### config.mk
export PLATFORM = asap7
export DESIGN_NAME = alu_share_arbiter
export DESIGN_NICKNAME = d
export VERILOG_FILES = /design/src/rtl/alu_share_arbiter.sv
export SDC_FILE = /design/constraint.sdc
export NUM_CORES = 1
export LEC_CHECK = 0
export BUFFER_PORTS_ARGS = -buffer_cell BUFx3_ASAP7_75t_R
export CAP_MARGIN = 30
export CORE_MARGIN = 0.75
export CORE_UTILIZATION = 31
export CORNER = TC
export CTS_CLUSTER_SIZE = 14
export DETAILED_ROUTE_END_ITERATION = 6
export GPL_ROUTABILITY_DRIVEN = 0
export SYNTH_ARGS = -nofsm -noshare
export SYNTH_HDL_FRONTEND = slang
export SYNTH_SLANG_ARGS = --single-unit
export TNS_END_PERCENT = 30
### constraint.sdc
# times in ps, capacitances in fF
create_clock -name i_clk -period 485 [get_ports i_clk]
set_input_delay 24.25 -clock i_clk [delete_from_list [all_inputs] [get_ports i_clk]]
set_output_delay 24.25 -clock i_clk [all_outputs]
set_load 0.5 [all_outputs]
### src/rtl/alu_share_arbiter.sv
// alu_share_arbiter
// Time-shares one external combinational 32-bit ALU between two requesters
// (req0 = execute-stage issue, req1 = branch/address helper). A request is
// accepted only in IDLE. Its operands are registered onto the ALU ports.
// The ALU result is captured one cycle later (EXEC). The result is then held
// on the shared response bus (RESP) until the owning requester accepts it.
//
// Build option: define ALU_ARB_FIXED_PRIO_EN to make requester 0 win every
// tie. Without it, ties are broken round-robin starting with requester 0.
module alu_share_arbiter #(
  parameter int DATA_W = 32,
  parameter int CTRL_W = 6,
  parameter int FLAG_W = 3
) (
  input  logic              i_clk,
  input  logic              i_rst,
  input  logic [1:0]        i_req_valid,
  output logic [1:0]        o_req_ready,
  input  logic [DATA_W-1:0] i_req0_op1,
  input  logic [DATA_W-1:0] i_req0_op2,
  input  logic [CTRL_W-1:0] i_req0_ctrl,
  input  logic [FLAG_W-1:0] i_req0_flags,
  input  logic [DATA_W-1:0] i_req1_op1,
  input  logic [DATA_W-1:0] i_req1_op2,
  input  logic [CTRL_W-1:0] i_req1_ctrl,
  input  logic [FLAG_W-1:0] i_req1_flags,
  output logic [1:0]        o_resp_valid,
  input  logic [1:0]        i_resp_ready,
  output logic [DATA_W-1:0] o_resp_result,
  output logic              o_resp_overflow,
  output logic              o_resp_zero,
  output logic [DATA_W-1:0] o_alu_op1,
  output logic [DATA_W-1:0] o_alu_op2,
  output logic [CTRL_W-1:0] o_alu_control,
  output logic              o_alu_lw,
  output logic              o_alu_sw,
  output logic              o_alu_beq_bit,
  input  logic [DATA_W-1:0] i_alu_result,
  input  logic              i_alu_overflow,
  input  logic              i_alu_zero,
  output logic              o_busy
);

  typedef enum logic [1:0] {
    IDLE = 2'd0,
    EXEC = 2'd1,
    RESP = 2'd2
  } state_t;

  state_t              state_q, state_d;
  logic                owner_q, owner_d;
`ifndef ALU_ARB_FIXED_PRIO_EN
  logic                last_grant_q, last_grant_d;
`endif
  logic [DATA_W-1:0]   alu_op1_q, alu_op1_d;
  logic [DATA_W-1:0]   alu_op2_q, alu_op2_d;
  logic [CTRL_W-1:0]   alu_ctrl_q, alu_ctrl_d;
  logic [FLAG_W-1:0]   alu_flags_q, alu_flags_d;
  logic [DATA_W-1:0]   resp_result_q, resp_result_d;
  logic                resp_overflow_q, resp_overflow_d;
  logic                resp_zero_q, resp_zero_d;

  logic                winner;
  logic                accept;
  logic                resp_done;

  // Pick the requester to serve: a lone valid requester wins outright,
  // a tie goes to requester 0 (fixed priority) or to the one not served last.
  always_comb begin
    winner = 1'b0;
    case (i_req_valid)
      2'b10:   winner = 1'b1;
`ifdef ALU_ARB_FIXED_PRIO_EN
      2'b11:   winner = 1'b0;
`else
      2'b11:   winner = ~last_grant_q;
`endif
      default: winner = 1'b0;
    endcase
  end

  // Handshakes: accept only from IDLE; only the owner's ready retires a response.
  always_comb begin
    accept    = (state_q == IDLE) && i_req_valid[winner];
    resp_done = (state_q == RESP) && i_resp_ready[owner_q];
  end

  // Per-requester ready/valid lines; each is one-hot because a single
  // winner/owner bit selects which line may rise.
  for (genvar gi = 0; gi < 2; gi++) begin : g_port
    assign o_req_ready[gi]  = accept && (winner == 1'(gi));
    assign o_resp_valid[gi] = (state_q == RESP) && (owner_q == 1'(gi));
  end

  // Next-state and datapath loads: operands load on accept, results load in EXEC.
  always_comb begin
    state_d         = state_q;
    owner_d         = owner_q;
`ifndef ALU_ARB_FIXED_PRIO_EN
    last_grant_d    = last_grant_q;
`endif
    alu_op1_d       = alu_op1_q;
    alu_op2_d       = alu_op2_q;
    alu_ctrl_d      = alu_ctrl_q;
    alu_flags_d     = alu_flags_q;
    resp_result_d   = resp_result_q;
    resp_overflow_d = resp_overflow_q;
    resp_zero_d     = resp_zero_q;
    case (state_q)
      IDLE: begin
        if (accept) begin
          state_d      = EXEC;
          owner_d      = winner;
`ifndef ALU_ARB_FIXED_PRIO_EN
          last_grant_d = winner;
`endif
          if (winner) begin
            alu_op1_d   = i_req1_op1;
            alu_op2_d   = i_req1_op2;
            alu_ctrl_d  = i_req1_ctrl;
            alu_flags_d = i_req1_flags;
          end else begin
            alu_op1_d   = i_req0_op1;
            alu_op2_d   = i_req0_op2;
            alu_ctrl_d  = i_req0_ctrl;
            alu_flags_d = i_req0_flags;
          end
        end
      end
      EXEC: begin
        // The ALU has had a full cycle to settle on the registered operands.
        state_d         = RESP;
        resp_result_d   = i_alu_result;
        resp_overflow_d = i_alu_overflow;
        resp_zero_d     = i_alu_zero;
      end
      RESP: begin
        // Returning to IDLE first keeps a new accept out of the retire cycle.
        if (resp_done) state_d = IDLE;
      end
      default: state_d = IDLE;
    endcase
  end

  // State and datapath registers; reset abandons any in-flight operation.
  always_ff @(posedge i_clk or posedge i_rst) begin
    if (i_rst) begin
      state_q         <= IDLE;
      owner_q         <= 1'b0;
`ifndef ALU_ARB_FIXED_PRIO_EN
      last_grant_q    <= 1'b1;
`endif
      alu_op1_q       <= '0;
      alu_op2_q       <= '0;
      alu_ctrl_q      <= '0;
      alu_flags_q     <= '0;
      resp_result_q   <= '0;
      resp_overflow_q <= 1'b0;
      resp_zero_q     <= 1'b0;
    end else begin
      state_q         <= state_d;
      owner_q         <= owner_d;
`ifndef ALU_ARB_FIXED_PRIO_EN
      last_grant_q    <= last_grant_d;
`endif
      alu_op1_q       <= alu_op1_d;
      alu_op2_q       <= alu_op2_d;
      alu_ctrl_q      <= alu_ctrl_d;
      alu_flags_q     <= alu_flags_d;
      resp_result_q   <= resp_result_d;
      resp_overflow_q <= resp_overflow_d;
      resp_zero_q     <= resp_zero_d;
    end
  end

  assign o_alu_op1       = alu_op1_q;
  assign o_alu_op2       = alu_op2_q;
  assign o_alu_control   = alu_ctrl_q;
  assign o_alu_lw        = alu_flags_q[2];
  assign o_alu_sw        = alu_flags_q[1];
  assign o_alu_beq_bit   = alu_flags_q[0];
  assign o_resp_result   = resp_result_q;
  assign o_resp_overflow = resp_overflow_q;
  assign o_resp_zero     = resp_zero_q;
  assign o_busy          = (state_q != IDLE);

endmodule

After elaboration in Yosys (flattened, before gate mapping)
Index checks and enable logic that the tools add are counted.

word-level totals
  register bits = 111
  latch bits = 0
  memory bits (writable) = 0
  bits in read-only memories = 0
  input port bits = 186
  output and inout bits = 112
  logic and storage cells = 43
  memories = 0

operators by class
  add/subtract/negate cells = 0
  multiply operators = 0
  div/mod/pow operators = 0
  $lt $le $gt $ge = 2
  equal/unequal tests = 6
  shift operators = 0
  mux-type cells = 12
  bitwise operators = 3
  reduce and logical (&&, ||, !) cells = 10

operators by type and width
  kind                number
  $mux 32             2
  $eq 2x2->1 const B  3
  $logic_and 1x1->1   6
  $mux 6              1
  $pmux 2 s3          1
  $lt 1x2->1 const B  2
  $mux 1              4
  $mux 2              2
  $ne 2x2->1 const B  2
  $reduce_and 2->1    2
  $mux 3              1
  $not 1->1           3
  $eq 2x1->1 const B  1
  $logic_not 2->1     1
  $pmux 1 s2          1
  $reduce_bool 2->1   1

Longest topological paths before layout
  depth in word-level cells = 7
  gate-level depth with buffers = 6
  mapped depth without buffers = 5

Worst setup path after synthesis
No wires, ideal clock.

  path kind = register to register
  from = reg state_q[0]
  to = reg alu_flags_q[2]
  library setup time = 21.2 ps
  arrival = 203.1 ps
  data required time = 463.8 ps
  setup slack = 260.6 ps
  cell stages (with the launch flop) = 7
  path buffers = 1
  clock period less this slack = 224.4 ps
  cells stage by stage = DFFASRHQNx1 > AND2x4 > OAI21x1 > INVx3 > AND2x4 > BUFx3 > AO221x1

between the ends
  cells in the longest elaborated chain, start to end = 3

RTL lines
  what                            line     source
  from (decl)                     50       state_t state_q, state_d;
  from (signal assigned)          161      state_q <= state_d;
  $logic_not 2->1 (*)             84, 109
  $logic_and 1x1->1               84       accept = (state_q == IDLE) && i_req_valid[winner];
  $reduce_and 2->1 (no line) (*)  -
  to (signal assigned)            169      alu_flags_q <= alu_flags_d;
  to (decl)                       58       logic [FLAG_W-1:0] alu_flags_q, alu_flags_d;

Every way passes the cells marked *; elsewhere a longest branch is shown, timed or not.
A chain may end at the register's enable or synchronous reset.

Worst setup path in the final report
  from = reg state_q[0]
  to = out o_req_ready[0]

between the ends
  cells in the longest elaborated chain, start to end = 3

RTL lines
  what               line  source
  $logic_not 2->1    84
  $logic_and 1x1->1  84
  $logic_and 1x1->1  91    assign o_req_ready[gi] = accept && (winner == 1'(gi));
  to (decl)          18    output logic [1:0] o_req_ready,

No other way between the ends.

==> results summary <==
The first-pass GRT wire length came out at 3570 µm. The overall overflow remaining after global route is 0. The register bit total from synthesis is 111. The count of hold buffers inserted by post-cts repair came out at 212. The synthesized netlist occupies a cell area of 79.8 µm².

The via count of the first global-routing pass came out at 7387. For the final database, setup skew stands at 4.31 ps. The via density per instance is 5.78. Hold timing on the final database bottoms out at a slack of 1.69 ps. The category of the most critical setup path is reg2out. The detailed-route wire length per cell came out at 1.78 µm. The fraction of power consumed by the clock network came out at 8.2%. The fraction of layout cells with a size suffix above 1 came out at 62.3%.

The number of DRC markers in iteration 0 is 161. The gate count of the mapped netlist is 546. Setup repair after global routing left no endpoint under its margin. The layout filler cell count is 1351. For the worst setup path, the data required time is 461 ps. The number of port buffers came out at 297. The floorplan step set the die width to 17.5 µm. For this design the total switching power over the nets is 0.513 mW. The worst-skew pair later-pin latency came out at 66 ps. The part of the power in combinational logic came out at 59.9%.

The number of max-cap violations is 0. The TritonCTS clock tree is done. Along the worst path, the maximum fanout reaches 54. In this run the static leakage power is 99.2 nW. Clock-pin slew was measured on the worst setup and hold paths at 31 ps.

The switching share of total power is 31.2%. The largest stage delay on the critical path came out at 73 ps. The total number of nets in the final design came out at 1381. The synthesis warning total came out at 1. The H-tree depth reported by CTS came out at 3. Buffers added to address setup during post-CTS repair amount to 0.

The count of final max-slew check failures came out at 0. The total internal power came out at 1.13 mW. After detailed routing, the wire length on M2 is 861 µm. Entering global routing, the biggest net connects 76 pins. The gate family responsible for the most delay along the worst path is buffers and inverters. The starting utilization of the core area is 31.3%.

Setup violations remaining at the end of the flow were counted as 0. The tree is rooted in a BUFx4_ASAP7_75t_R. The achievable clock frequency is 2820 MHz. The final period utilization is 73.2%.

The final critical delay including setup and external delays is 355 ps. The count of clock tree sinks came out at 111. For this design, the slowest cell found on the critical path is DFFASRHQNx1_ASAP7_75t_R. The post-route setup TNS is 0 ps. The buffer and inverter count on the worst path came out at 2. The headroom to the max-slew limit is 37.5%. The worst hold path belongs to the class in2async. The core region area came out at 255 µm². The number of placement rows came out at 59. The power per cell area came out at 12400 nW/µm². The remaining routing DRC violations is 0. The signal arrival time at the worst endpoint is 331 ps. Counting along the longest clock path gives a buffer depth of 2. The number of antenna diodes in the final layout is 0. Clock tree synthesis inserted a total of 9 buffers. The first-pass detailed-route iteration total came out at 5.

Measured along the y axis, the die boundary spans 17.5 µm. The run finished with clean final reports. STA classifies the critical path startpoint as a register. The wire length on M4 is 298 µm. Once detail routing completed, the nets flagged for antenna violations numbered 0. Walking the worst path, the cells encountered are AND2x4, OAI21x1, INVx3, AND2x4, BUFx3. The transition time at the pin with the least slew margin came out at 200 ps. The number of I/O pins is 298.

The number of cells on the worst reg-to-reg path came out at 6. The peak supply drop is 0.00425 V. The post-CTS resize count came out at 0.

Global routing used 9.01% of the available tracks across all layers. The total number of cells along the worst setup path came out at 5. STA classifies the critical path endpoint as an output port. Compared with the post-synthesis result, the final layout area differs by 66.0%. After synthesis, the netlist uses 18 different library cells.

The M3 routed wirelength is 1040 µm. Summing the sequential cell areas from Yosys gives 52.7% of the chip area. Summing over every cut layer, the via total after detailed routing is 7601. The part of the total power dissipated in sequential elements came out at 31.9%. Each instance of the synthesized netlist takes up on average 0.146 µm².

The routed wire length came out at 2340 µm. The area of the die came out at 308 µm². The final count of hold timing violations came out at 0. Among the stages of the critical path, the cell type that occurs most often is AND2x4_ASAP7_75t_R. The half-perimeter wire length after placement came out at 1590 µm.
-- cells in the mapped netlist, drive strengths merged --
cell / instances / area (µm²)
TIEHI: 1 / 0.0437
AO21: 89 / 7.79
DFFASRHQN: 111 / 42.1
OA21: 35 / 3.57
AO221: 21 / 3.06
OAI21: 2 / 0.233
AND2: 77 / 6.85
INV: 115 / 5.06
NAND2: 2 / 0.175
BUF: 38 / 3.13
OR3: 1 / 0.0875
OA22: 52 / 7.58
AND3: 2 / 0.175
-- metrics by stage --
step / setup slack, ps / util [%] / total power [mW] / instance area [µm²] / std cells
6_report: 130 / 51.9 / 1.64 / 133 / 1316
5_1_grt: 111 / 51.9 / 1.72 / 133 / 1316
4_1_cts: 126 / 50.5 / 1.63 / 129 / 1268
3_5_place_dp: 173 / 43.9 / 1.37 / 112 / 1042
3_3_place_gp: 178 / 43.7 / 1.37 / 112 / 1041
2_1_floorplan: 37.8 / - / 1.09 / 84.7 / 656
-- worst reg2reg max path, stage delays in order (launching register included) --
cell and delay (ps):
DFFASRHQNx1_ASAP7_75t_R 75, AND2x4_ASAP7_75t_R 29, OAI21x1_ASAP7_75t_R 12, BUFx3_ASAP7_75t_R 90, AND2x2_ASAP7_75t_R 61, AO221x1_ASAP7_75t_R 20
BUFx2_ASAP7_75t_R 18
-- cells by family after synthesis --
kind of cell	after synthesis	synth area share [%]
AO/OA/AOI/OAI	199	27.8
buffers and inverters	153	10.3
flip-flops	111	52.7
AND/OR/NAND/NOR	82	9.13
other	1	0.0548
-- power by group through the flow --
stage | sequential [mW] | combinational, mW | clock, mW
2_1_floorplan | 0.533 | 0.555 | 0
3_3_place_gp | 0.534 | 0.835 | 0
3_5_place_dp | 0.535 | 0.839 | 0
4_1_cts | 0.526 | 0.963 | 0.138
5_1_grt | 0.532 | 1.04 | 0.146
6_report | 0.525 | 0.985 | 0.134
-- metal layers --
layer,track usage [%],up-vias
M7,0,-
M6,0,0
M5,3.51,2
M4,3.42,150
M3,16.7,523
M2,21.0,3958
M1,-,2968
-- registers in the layout (all words and copies together) (netlist names) --
| signal | count |
|---|---|
| alu_flags_q | 3 |
| o_alu_control | 6 |
| last_grant_q | 1 |
| state_q | 2 |
| o_resp_zero | 1 |
| o_resp_overflow | 1 |
| o_alu_op2 | 32 |
| owner_q | 1 |
| o_alu_op1 | 32 |
| o_resp_result | 32 |
-- cell usage in the layout (no fill, tap or decap), drive strengths merged --
cell and instances:
AND2 77, AND3 2, AO21 89, AO221 21
BUF 577, DFFASRHQN 111, INV 118, NAND2 2
OA21 35, OA22 52, OAI21 2, OR3 1
TIEHI 111
-- path summary, 6_finish.rpt --
kind | start | endpoint | slack, ps
min in group i_clk | i_alu_zero | o_resp_zero$_DFFE_PP0P_ | 6
max in group asynchronous | i_rst | o_alu_op1[25]$_DFFE_PP0P_ | 345
min | i_rst | o_alu_control[0]$_DFFE_PP0P_ | 2
max reg2reg | state_q[0]$_DFFE_PP0P_ | o_alu_op2[31]$_DFFE_PP0P_ | 163
min reg2reg | last_grant_q$_DFFE_PP1P_ | last_grant_q$_DFFE_PP1P_ | 79
max | state_q[0]$_DFFE_PP0P_ | o_req_ready[0] | 130
-- cell type report --
cell class	count	area, µm²	area share, %
inverter	115	5.09	3.84
multi-input combinational	281	29.5	22.3
sequential	111	42.1	31.7
tie	111	4.86	3.66
clock inverter	3	0.233	0.176
timing repair buffer	566	46.1	34.8
tap	118	3.44	2.60
clock buffer	11	1.20	0.902
Power figures use the tool's default switching activity.
